--- src/rtl/hazard_ctrl.sv ---
// hazard_ctrl: pipeline hazard and stall controller for the 5-stage RV32I core.
//
// Produces the load/flush enables for the PC and the IF/ID, ID/EX, EX/MEM and
// MEM/WB registers. It covers imem wait stalls, dmem wait stalls and EX-resolved
// redirects. A redirect that arrives while a fetch is outstanding is parked in
// REDIR_WAIT until the fetch completes.
//
// Optional feature: define HAZARD_PERF_CNT_EN to build the saturating
// stall_cycles / flush_count performance counters. Without it, both outputs
// are tied to 0.
//
// State table:
//   state      | meaning
//   RUN        | normal operation, redirects taken immediately when fetch idle/done
//   REDIR_WAIT | redirect latched in tgt_q, waiting for the in-flight fetch to return
//
// Ports:
//   clk, rst_n                     clock, async active-low reset
//   imem_read, imem_resp           fetch outstanding / fetch data valid
//   dmem_req, dmem_resp            data access pending / data access completes
//   br_en, br_target               EX redirect request and target
//   load_pc .. load_memwb          register load enables
//   flush_ifid, flush_idex         load a NOP bubble instead of data
//   pc_redirect, pc_redirect_addr  PC mux select and redirect target
//   stall_cycles, flush_count      performance counters
module hazard_ctrl (
    input  logic        clk,
    input  logic        rst_n,
    input  logic        imem_read,
    input  logic        imem_resp,
    input  logic        dmem_req,
    input  logic        dmem_resp,
    input  logic        br_en,
    input  logic [31:0] br_target,
    output logic        load_pc,
    output logic        load_ifid,
    output logic        load_idex,
    output logic        load_exmem,
    output logic        load_memwb,
    output logic        flush_ifid,
    output logic        flush_idex,
    output logic        pc_redirect,
    output logic [31:0] pc_redirect_addr,
    output logic [31:0] stall_cycles,
    output logic [31:0] flush_count
);

    typedef enum logic {RUN = 1'b0, REDIR_WAIT = 1'b1} state_t;

    state_t      state_q, state_d;
    logic [31:0] tgt_q, tgt_d;
    logic        d_stall, i_busy;

    assign d_stall = dmem_req && !dmem_resp;
    assign i_busy  = imem_read && !imem_resp;

    always_ff @(posedge clk or negedge rst_n) begin
        if (!rst_n) begin
            state_q <= RUN;
            tgt_q   <= '0;
        end else begin
            state_q <= state_d;
            tgt_q   <= tgt_d;
        end
    end

    always_comb begin
        state_d          = state_q;
        tgt_d            = tgt_q;
        load_pc          = 1'b1;
        load_ifid        = 1'b1;
        load_idex        = 1'b1;
        load_exmem       = 1'b1;
        load_memwb       = 1'b1;
        flush_ifid       = 1'b0;
        flush_idex       = 1'b0;
        pc_redirect      = 1'b0;
        pc_redirect_addr = (state_q == REDIR_WAIT) ? tgt_q : br_target;

        if (!rst_n || d_stall) begin
            // Whole pipe frozen; EX will re-present any br_en, and a pending
            // REDIR_WAIT resumes once the data access completes.
            load_pc    = 1'b0;
            load_ifid  = 1'b0;
            load_idex  = 1'b0;
            load_exmem = 1'b0;
            load_memwb = 1'b0;
        end else if (state_q == REDIR_WAIT) begin
            flush_idex = 1'b1;
            if (imem_resp) begin
                // Fetched word is wrong-path: it is discarded into IF/ID as a
                // bubble, and ID/EX stays a bubble so the stale IF/ID content
                // never advances.
                pc_redirect = 1'b1;
                flush_ifid  = 1'b1;
                state_d     = RUN;
            end else begin
                load_pc   = 1'b0;
                load_ifid = 1'b0;
            end
        end else if (br_en && !i_busy) begin
            pc_redirect      = 1'b1;
            pc_redirect_addr = br_target;
            flush_ifid       = 1'b1;
            flush_idex       = 1'b1;
        end else if (br_en) begin
            // Fetch cannot be aborted; park the target until it returns.
            tgt_d      = br_target;
            state_d    = REDIR_WAIT;
            load_pc    = 1'b0;
            load_ifid  = 1'b0;
            flush_idex = 1'b1;
        end else if (i_busy) begin
            load_pc    = 1'b0;
            load_ifid  = 1'b0;
            flush_idex = 1'b1;
        end
    end

`ifdef HAZARD_PERF_CNT_EN
    logic [31:0] stall_q, flush_q;

    always_ff @(posedge clk or negedge rst_n) begin
        if (!rst_n) begin
            stall_q <= '0;
            flush_q <= '0;
        end else begin
            if (!load_pc && stall_q != 32'hFFFF_FFFF)
                stall_q <= stall_q + 32'd1;
            if (flush_ifid && flush_q != 32'hFFFF_FFFF)
                flush_q <= flush_q + 32'd1;
        end
    end

    assign stall_cycles = stall_q;
    assign flush_count  = flush_q;
`else
    assign stall_cycles = '0;
    assign flush_count  = '0;
`endif

endmodule

--- config.mk ---
export PLATFORM = asap7
export DESIGN_NAME = hazard_ctrl
export DESIGN_NICKNAME = d
export VERILOG_FILES = /design/src/rtl/hazard_ctrl.sv
export SDC_FILE = /design/constraint.sdc
export NUM_CORES = 1
export LEC_CHECK = 0
export BUFFER_PORTS_ARGS = -buffer_cell BUFx2_ASAP7_75t_R
export CAP_MARGIN = 30
export CORE_ASPECT_RATIO = 1.2
export CORE_MARGIN = 1
export CORE_UTILIZATION = 45
export CORNER = TC
export CTS_BUF_LIST = BUFx8_ASAP7_75t_R
export CTS_CLUSTER_DIAMETER = 5
export DETAILED_ROUTE_END_ITERATION = 10
export GPL_TIMING_DRIVEN = 1
export MAX_ROUTING_LAYER = M5
export PLACE_DENSITY = 0.8
export SYNTH_ARGS = -nofsm -noshare
export SYNTH_HDL_FRONTEND = slang
export SYNTH_SLANG_ARGS = --single-unit
--- constraint.sdc ---
# times in ps, capacitances in fF
create_clock -name clk -period 265 [get_ports clk]
set_input_delay 13.25 -clock clk [delete_from_list [all_inputs] [get_ports clk]]
set_output_delay 13.25 -clock clk [all_outputs]
set_load 2 [all_outputs]
==> key figures, run 1 <==
STA
  – Fin crit period: 260 ps
  – Final hold slack: -1.56 ps
  – Hold Fails Final Rpt: 4
  – Final setup fails: 0
  – FMAX: 3850 MHz
  – Period utilization: between 90% and 100%
  – Slew @ Worst Pin: 123 ps
  – Setup skew after layout: 1.62 ps
  – Final Max Slew Viols: 0
  – Max-slew headroom: 61.4%
  – RSZ-0062 raised after global routing: true

Route
  – Drc violations: 0
  – Via Count: 2537
  – Detail Route Antenna Nets: 0
  – DRT Pass-1 Iters: 3
  – Total wire length: 725 um
  – Drt via density: 5.43
  – Routed len/inst: 1.55 um
  – Initial DRC count: 30

Floorplan
  – Die Y: approximately 11 um
  – Die area: 113 um2
  – Starting Density: roughly 46%
  – Row cnt: 34
  – # IOs: between 100 and 150
  – Die W: 9.86 um
  – Core area: 71.9 um2

Place
  – Cells after DPL: ~430
  – Port Buffer Count: 78
  – Post-DP HPWL: roughly 500 um
  – Routability congestion estimate: 0.581

Cells and area
  – Share of layout cells above drive strength 1: 40.1%
  – Diodes inserted: 0
  – Register area: around 13 um2
  – Area Growth Syn to Fin: 27.9%
  – Filler instances: ~410
  – Area of the multi-input gates: 13.6 um2
  – Non-Filler Instances: 467
  – NumNets Final: roughly 440

Yosys
  – Most used DFF post-synth: DFFASRHQNx1
  – Mapped Cells: 265
  – Synth unique cells: 19
  – Post-Syn Area: about 33 um2
  – Most common cell in the netlist: BUFx2
  – FF+latch count, synth: 33
  – Synth async-reset ratio: 100%
  – Most instantiated cells after synthesis: 74 x BUFx2, 37 x AO21x1, 33 x DFFASRHQNx1
  – Synth area leader: DFFASRHQNx1
  – Top-area cell type share of the netlist area: 37.5%
  – Ranking of synthesized cells by area: DFFASRHQNx1 38%, BUFx2 16%, AOI21x1 11%
  – Post-synthesis sequential area ratio: 37.5%
  – Synth Area per Inst: around 0.13 um2
  – Synth Warn #: 1

Pwr
  – Int Power: 0.370 mW
  – Power Density: around 13000 mW/mm2
  – Clock power frac: 19.8%
  – Max IR drop VDD: 3.43 mV
  – Logic gate share of total power: 39.5%
  – Leakage power: 26.9 nW
  – NetSw: 0.194 mW
  – Switching part of the total: 34.4%
  – Register share of total power: 40.7%

CTS
  – H-tree depth: 2
  – Worst skew pair latency: 46 ps
  – TritonCTS Buffers: 5
  – Root Buffer: BUFx8
  – Clock sinks: 33
  – Clock buffer depth: 2
  – Reg clk slew, reported paths: approximately 13 ps
  – CTS tree: done

Status
  – Failing checks: negative hold slack
  – Status: finished with violations

Critical path
  – CP Capture Type: output port
  – Worst reg-to-reg path cell count: 4
  – Crit path launch type: flop
  – WP data required: between 200 and 300 ps
  – Critical Path Fanout Max: 4
  – Worst setup path category: reg2out
  – Crit path DAT: 246 ps
  – R2R setup slack: 16 ps

GRT
  – Global route overflow: 0
  – Total track usage: about a tenth
  – Pin count of the biggest net entering global routing: 34
  – First-pass GRT wire length: 1.19 mm
  – Vias in the first global route: 2568

Job
  – Max Cap Viol: 0

Min path
  – Hold WC Path Type: in2async
[power by group through the flow]
stage	combinational [mW]	clock (mW)	sequential, mW
after global routing	0.235	0.118	0.233
final	0.223	0.112	0.230
after global placement	0.205	0	0.231
after detailed placement	0.208	0	0.232
after floorplan	0.178	0	0.229
after CTS	0.222	0.114	0.230
[worst max-delay path: stages, from the launching register on]
cell and delay (ps):
DFFASRHQNx1 76, BUFx12 38, OA211x2 37, INVx1 9, AND2x2 19, BUFx2 21
[per-layer routing]
layer	vias to the layer above	wire length [um]	GRT usage, %
M7	-	0	-
M4	70	70	3.22
M3	212	342	15.9
M6	0	0	-
M5	0	47	2.96
M2	1280	264	16.8
M1	975	-	-
[kinds of logic after synthesis]
| logic type | synth area share, % |
|---|---|
| flip-flops | 37.5 |
| buffers and inverters | 21.5 |
| AO/OA/AOI/OAI | 30.8 |
| AND/OR/NAND/NOR | 9.93 |
| other | 0.262 |
[sequential cells by signal, indices dropped and copies added (netlist names)]
| signal | count |
|---|---|
| state_q | 1 |
| tgt_q | 32 |
[final timing paths]
path                              endpoint          start
max in group asynchronous        tgt_q[22]          rst_n
worst min register to register    tgt_q[0]       tgt_q[0]
worst max register to register   tgt_q[16]        state_q
worst max-delay path            flush_idex        state_q
min in group clk                 tgt_q[30]  br_target[30]
worst min-delay path              tgt_q[1]          rst_n
[stage by stage]
| stage | power, mW | util [%] | instance area, um2 | TNS [ps] | worst slack [ps] |
|---|---|---|---|---|---|
| floorplan | 0.407 | - | 37.5 | 0 | 59.2 |
| global placement | 0.436 | 53.9 | 38.7 | 0 | 26.5 |
| detailed placement | 0.440 | 53.9 | 38.7 | 0 | 24.2 |
| CTS | 0.566 | 59.3 | 42.6 | 0 | 1.84 |
| global route | 0.586 | 59.3 | 42.6 | -0.683 | -0.658 |
| finish | 0.565 | 59.3 | 42.6 | 0 | 5.41 |
[cell usage in the layout, fill, tap and decap left out, drive strengths merged]
| cell type | n |
|---|---|
| BUF | 124 |
| AO21 | 66 |
| TIELO | 64 |
| DFFASRHQN | 33 |
| TIEHI | 33 |
| NOR2 | 32 |
| AOI21 | 32 |
| INV | 7 |
| AND2 | 3 |
| OA21 | 2 |
| OA211 | 1 |
| AND4 | 1 |
| NAND2 | 1 |
[timing repair]
item	4_1_cts	5_1_grt
hold buffers	33	0
gates cloned	2	0
gates resized for setup	3	2
hold endpoints to repair	33	0
setup buffers	2	0
setup endpoints to repair	3	18
[layout make-up]
type / count / area share (%)
clock inverters: 1 / 0.137
tie cells: 97 / 9.95
multi-input cells: 138 / 31.8
well taps: 68 / 4.65
flip-flops and latches: 33 / 29.3
clock buffers: 5 / 2.05
inverters: 6 / 0.616
repair buffers: 119 / 21.4
(Power assumes the default switching activity.)
==> run 2: changes to the inputs <==
Clock period 265 ps to 302 ps, I/O delays scaled along.
==> run 2 against run 1 <==
Effect of this change: the flow now finishes without violations; critical path depth is the same; core utilization decreased by 0.47 points; die area stayed put; clock power hardly changed; worst setup slack better by 14 ps; clock skew about the same; via count increased by 1.9%; design area decreased by 0.79%; combinational power is 15% lower.
==> key figures, run 2 (synthesis gave the netlist of run 1 again) <==
Status
  – Status: completed

Cells and area
  – Share of layout cells above drive strength 1: 39.5% (-0.55 points)
  – Most common cell after layout, fill and taps aside: BUFx2
  – Commonest non-fill, non-tap cells in the layout: 110 x BUFx2, 64 x TIELOx1, 37 x AO21x1
  – Non-Filler Instances: 465 (-0.43%)
  – Fin util: 58.8% (-0.47 points)
  – Area Growth Syn to Fin: 26.9%
  – Max FFs per register: 32 (unchanged)
  – Diodes inserted: 0 (unchanged)
  – Post-route design area: 42.3 um2 (-0.79%)
  – Largest Register: tgt_q
  – Biggest regs: tgt_q (32), state_q (1)
  – NumNets Final: 435 (-0.91%)

STA
  – Hold Fails Final Rpt: 0 (-4)
  – Period utilization: 93.5%
  – Slew @ Worst Pin: 120 ps (-3.13 ps)
  – Max-slew headroom: 62.4% (+0.98 points)
  – Setup tns final: 0 ps (unchanged)
  – FMAX: 3540 MHz
  – Final setup fails: 0 (unchanged)
  – RSZ-0062 raised after global routing: false
  – Setup skew after layout: 1.57 ps (-0.0475 ps)
  – Fin crit period: 282 ps
  – Final Max Slew Viols: 0 (unchanged)
  – Final hold slack: 0.804 ps (+2.36 ps)

CTS
  – Worst skew pair latency: 46 ps (about the same)
  – Reg clk slew, reported paths: 14 ps (about the same)
  – Root Buffer: BUFx8
  – CTS tree: done
  – Clock sinks: 33 (unchanged)
  – H-tree depth: 2 (unchanged)
  – Resize count post-CTS: 0 (-3)
  – TritonCTS Buffers: 5 (unchanged)
  – Clock buffer depth: 2 (unchanged)

Critical path
  – Crit path launch type: flop
  – Worst setup path category: reg2out
  – Crit path DAT: 267 ps (+21 ps)
  – Critical Path Fanout Max: 67 (+63)
  – WP data required: 287 ps (+35 ps)
  – CP Capture Type: output port

Place
  – DP Area: 38.8 um2 (+0.15%)
  – Post-DP HPWL: 508 um (+1.2%)
  – Routability congestion estimate: 0.581 (about the same)
  – Port Buffer Count: 78 (unchanged)
  – Cells after DPL: 425 (unchanged)

Floorplan
  – Starting Density: 46.4% (unchanged)
  – # IOs: 143 (unchanged)
  – Row cnt: 34 (unchanged)
  – Core area: 71.9 um2 (unchanged)
  – Die W: 9.86 um (unchanged)
  – Die Y: 11.4 um (unchanged)
  – Die area: 113 um2 (unchanged)

Route
  – Initial DRC count: 36 (+20%)
  – DRT Pass-1 Iters: 3 (unchanged)
  – Total wire length: 691 um (-4.7%)
  – Detail Route Antenna Nets: 0 (unchanged)
  – Routed len/inst: 1.49 um (-4.3%)
  – Drt via density: 5.56 (+2.3%)
  – Drc violations: 0 (unchanged)
  – Via Count: 2584 (+1.9%)

Pwr
  – Max IR drop VDD: 4.15 mV (+21%)
  – Power Density: 11900 mW/mm2 (-9.8%)
  – Leakage power: 26.1 nW (-2.9%)

GRT
  – Pin count of the biggest net entering global routing: 68 (+100%)
  – GR Util M3: 14.2% (-1.7 points)
  – GR Util M2: 15.8% (-1.0 points)
  – Vias in the first global route: 2500 (-2.6%)
  – Gr busiest metal: M2
  – GR M4 Demand/Resource: 3.58% (+0.36 points)
  – First-pass GRT wire length: 1.12 mm (-5.3%)
  – Total track usage: 9.70% (-0.65 points)
  – Global route overflow: 0 (unchanged)

Job
  – Max Cap Viol: 0 (unchanged)

Min path
  – Hold WC Path Type: in2async
run 2: cell types whose count changed in the layout (fill, tap and decap cells not counted):
cell / change
BUFx4f: -1
BUFx3: -1
INVx2: -1
INVx3: +1
INVx1: +1
BUFx12: -1
BUFx8: +1
BUFx10: +1
BUFx12f: -1
BUFx2: -1
run 2: layout make-up:
class	instances	area, um2
Clock buffer	6	1.05
Clock inverter	2	0.117
Fill cell	393	29.6
Inverter	6	0.262
Multi-Input combinational cell	138	13.6
Sequential cell	33	12.5
Tap cell	68	1.98
Tie cell	97	4.24
Timing Repair Buffer	115	8.57
run 2: critical path, cell delays in order, from the launching register on:
cell and delay (ps):
DFFASRHQNx1 64, BUFx10 44, OA211x2 55, INVx1 9, AND2x2 19, BUFx2 21
run 2: worst paths after layout:
kind / from / endpoint / slack (ps) / depth (start not counted)
hold / removal: rst_n / tgt_q[5] / 0.8 / 2
max in group asynchronous: rst_n / tgt_q[20] / 276 / 2
setup / recovery: state_q / flush_idex / 20 / 5
min in group clk: imem_resp / state_q / 2 / 3
hold reg to reg: tgt_q[30] / tgt_q[30] / 76 / 2
setup reg to reg: state_q / tgt_q[13] / 74 / 4
run 2: report_power, final:
part / total [mW] / internal (mW) / switching, mW
clock: 0.114 / 0.0691 / 0.0446
sequential: 0.201 / 0.167 / 0.0347
combinational: 0.190 / 0.0972 / 0.0926
total: 0.505 / 0.333 / 0.172
run 2: metrics by stage:
| stage | setup slack, ps | power [mW] |
|---|---|---|
| floorplan | 96.2 | 0.357 |
| global placement | 75.1 | 0.383 |
| detailed placement | 71.4 | 0.386 |
| CTS | 20.6 | 0.506 |
| global route | 11.0 | 0.524 |
| finish | 19.8 | 0.505 |
run 2: layer usage:
metal	wire length [um]	vias to the layer above	share of wire [%]
M1	-	969	-
M2	247	1332	36
M3	312	213	45
M4	82	70	12
M5	49	0	7.1
M6	0	0	0
M7	0	-	0
run 2: what timing repair did:
action / in CTS / in global routing
setup buffers: 0 / 0
hold endpoints to repair: 32 / 0
hold buffers: 32 / 0
==> run 3: changes to the inputs <==
Settings changed: BUFFER_PORTS_ARGS -buffer_cell BUFx2_ASAP7_75t_R to unset, CORE_UTILIZATION 45 to 55, DONT_BUFFER_PORTS set to 1, PLACE_DENSITY 0.8 to 0.73.
==> run 3 against run 2 <==
Effect of this change: clock skew rose by 0.059 ps; first-iteration DRC count shrank 39%; critical path depth is 1 lower; count of clock-buffer cells in the layout unchanged; non-clock buffer count is 43 lower; sequential cell count stayed put; die area is 15% lower; clock power about the same; combinational power grew 2%; global-route usage increased by 1.8 points; largest power group unchanged.
==> key figures, run 3 (synthesis gave the netlist of run 1 again) <==
STA
  – Period utilization: 89.5% (-4.0 points)
  – Max-slew headroom: 53.4% (-9.0 points)
  – FMAX: 3700 MHz (+4.4%)
  – Final Max Slew Viols: 0 (unchanged)
  – RSZ-0062 raised after global routing: false
  – Setup skew after layout: 1.63 ps (+0.0588 ps)
  – Fin crit period: 270 ps (-12.0 ps)
  – Hold Fails Final Rpt: 0 (unchanged)
  – Setup tns final: 0 ps (unchanged)
  – Slew @ Worst Pin: 149 ps (+28.7 ps)
  – Final setup fails: 0 (unchanged)

Cells and area
  – NumNets Final: 392 (-9.9%)
  – Post-route design area: 38.8 um2 (-8.2%)
  – Area Growth Syn to Fin: 16.5%
  – Most common cell after layout, fill and taps aside: BUFx2
  – Max FFs per register: 32 (unchanged)
  – Largest Register: tgt_q
  – Fin util: 65.6% (+6.8 points)
  – Diodes inserted: 0 (unchanged)
  – Non-Filler Instances: 415 (-11%)
  – Filler instances: 336 (-15%)
  – Biggest regs: tgt_q (32), state_q (1)
  – Commonest non-fill, non-tap cells in the layout: 68 x BUFx2, 64 x TIELOx1, 37 x AO21x1
  – Share of layout cells above drive strength 1: 32.0% (-7.5 points)

Route
  – M3 routed WL: 307 um (-1.6%)
  – DR WL M4: 93 um (+13%)
  – Drc violations: 0 (unchanged)
  – WL M2: 217 um (-12%)
  – DRT Pass-1 Iters: 2 (-1)
  – Routed len/inst: 1.67 um (+12%)
  – Total wire length: 692 um (+0.14%)
  – Drt via density: 5.85 (+5.3%)
  – Detail Route Antenna Nets: 0 (unchanged)
  – Initial DRC count: 22 (-39%)
  – Via Count: 2428 (-6.0%)

Critical path
  – Worst setup path category: reg2out
  – CP Capture Type: output port
  – Critical Path Fanout Max: 29 (-57%)
  – Crit path launch type: flop
  – WP data required: 287 ps (about the same)
  – Crit path DAT: 255 ps (-12 ps)

GRT
  – Total track usage: 11.5% (+1.8 points)
  – Vias in the first global route: 2407 (-3.7%)
  – First-pass GRT wire length: 1.09 mm (-3.4%)
  – Global route overflow: 0 (unchanged)
  – Pin count of the biggest net entering global routing: 39 (-43%)

Pwr
  – Max IR drop VDD: 3.51 mV (-15%)
  – NetSw: 0.172 mW (-0.25%)
  – Int Power: 0.336 mW (+1.1%)
  – Switching part of the total: 33.8% (-0.30 points)
  – Leakage power: 22.8 nW (-12%)
  – Logic gate share of total power: 38.3% (+0.7 points)
  – Clock power frac: 22.0% (-0.5 points)
  – Power Density: 13100 mW/mm2 (+9.6%)
  – Tot Pwr: 0.508 mW (+0.63%)
  – Register share of total power: 39.7% (-0.2 points)

CTS
  – CTS tree: done
  – Clock sinks: 33 (unchanged)
  – Clock buffer depth: 2 (unchanged)
  – H-tree depth: 2 (unchanged)
  – Post-CTS setup buffers: 0 (unchanged)
  – Reg clk slew, reported paths: 14 ps (about the same)
  – Root Buffer: BUFx8
  – Worst skew pair latency: 46 ps (about the same)
  – TritonCTS Buffers: 5 (unchanged)

Job
  – Max Cap Viol: 0 (unchanged)

Floorplan
  – Die Y: 10.5 um (-7.9%)
  – # IOs: 143 (unchanged)
  – Starting Density: 56.3% (+9.9 points)
  – Core area: 59.2 um2 (-18%)
  – Die W: 9.11 um (-7.6%)
  – Row cnt: 31 (-8.8%)
  – Die area: 95.9 um2 (-15%)

Place
  – Port Buffer Count: 0 (-100%)
  – Post-DP HPWL: 453 um (-11%)
  – Cells after DPL: 340 (-20%)
  – DP Area: 32.8 um2 (-15%)
  – Routability congestion estimate: 0.569 (-2.1%)

Min path
  – Hold WC Path Type: in2reg

Status
  – Status: completed
==> run 3: cell count changes in the layout (fill, tap and decap cells not counted), sizes merged <==
cell	previous run	this run
BUF	121	78
INV	8	7
==> run 3: cell type report <==
cell class / instances / area (um2) / share of cell area (%)
Tap cell: 62 / 1.81 / 4.65
Multi-Input combinational cell: 138 / 13.6 / 34.9
Clock inverter: 1 / 0.0437 / 0.113
Clock buffer: 6 / 1.05 / 2.70
Timing Repair Buffer: 72 / 5.37 / 13.8
Sequential cell: 33 / 12.5 / 32.2
Tie cell: 97 / 4.24 / 10.9
Inverter: 6 / 0.262 / 0.676
==> run 3: repair_timing <==
| item | in CTS | in global routing |
|---|---|---|
| gates resized for setup | 0 | 0 |
| hold buffers | 68 | 0 |
| endpoints found under the hold margin | 66 | 0 |
==> run 3: routing by layer <==
metal / GRT usage [%] / vias to the layer above / part of all wire, %
M3: 16.7 / 198 / 44
M4: 5.19 / 82 / 13
M1: - / 882 / -
M5: 5.18 / 0 / 11
M6: - / 0 / 0
M7: - / - / 0
M2: 16.7 / 1266 / 31
==> run 3: critical path, cell delays in order, from the launching register on <==
cell	delay [ps]
DFFASRHQNx1	63
BUFx3	53
AO21x1	28
AND2x2	29
OA21x2	33
==> run 3: final timing paths <==
| check | from | endpoint | slack, ps | cells past startpoint |
|---|---|---|---|---|
| setup / recovery | state_q | pc_redirect | 32 | 4 |
| hold reg to reg | tgt_q[1] | tgt_q[1] | 92 | 3 |
| setup reg to reg | state_q | tgt_q[22] | 46 | 5 |
| min in group asynchronous | rst_n | tgt_q[5] | 10 | 2 |
| max in group asynchronous | rst_n | tgt_q[17] | 262 | 2 |
| hold / removal | br_target[30] | tgt_q[30] | 7 | 3 |
==> run 3: power by group through the flow <==
stage	clock, mW	combinational [mW]	sequential [mW]
floorplan	0	0.157	0.201
global placement	0	0.143	0.204
detailed placement	0	0.144	0.204
CTS	0.113	0.192	0.202
global route	0.117	0.204	0.205
finish	0.112	0.194	0.202
==> run 3: metrics by stage <==
step / setup slack (ps) / hold WS, ps
after floorplan: 96.2 / -6.06
after global placement: 80.5 / -5.14
after detailed placement: 76.1 / -5.15
after CTS: 31.4 / 5.43
after global routing: 21.3 / 6.31
final: 31.8 / 7.10
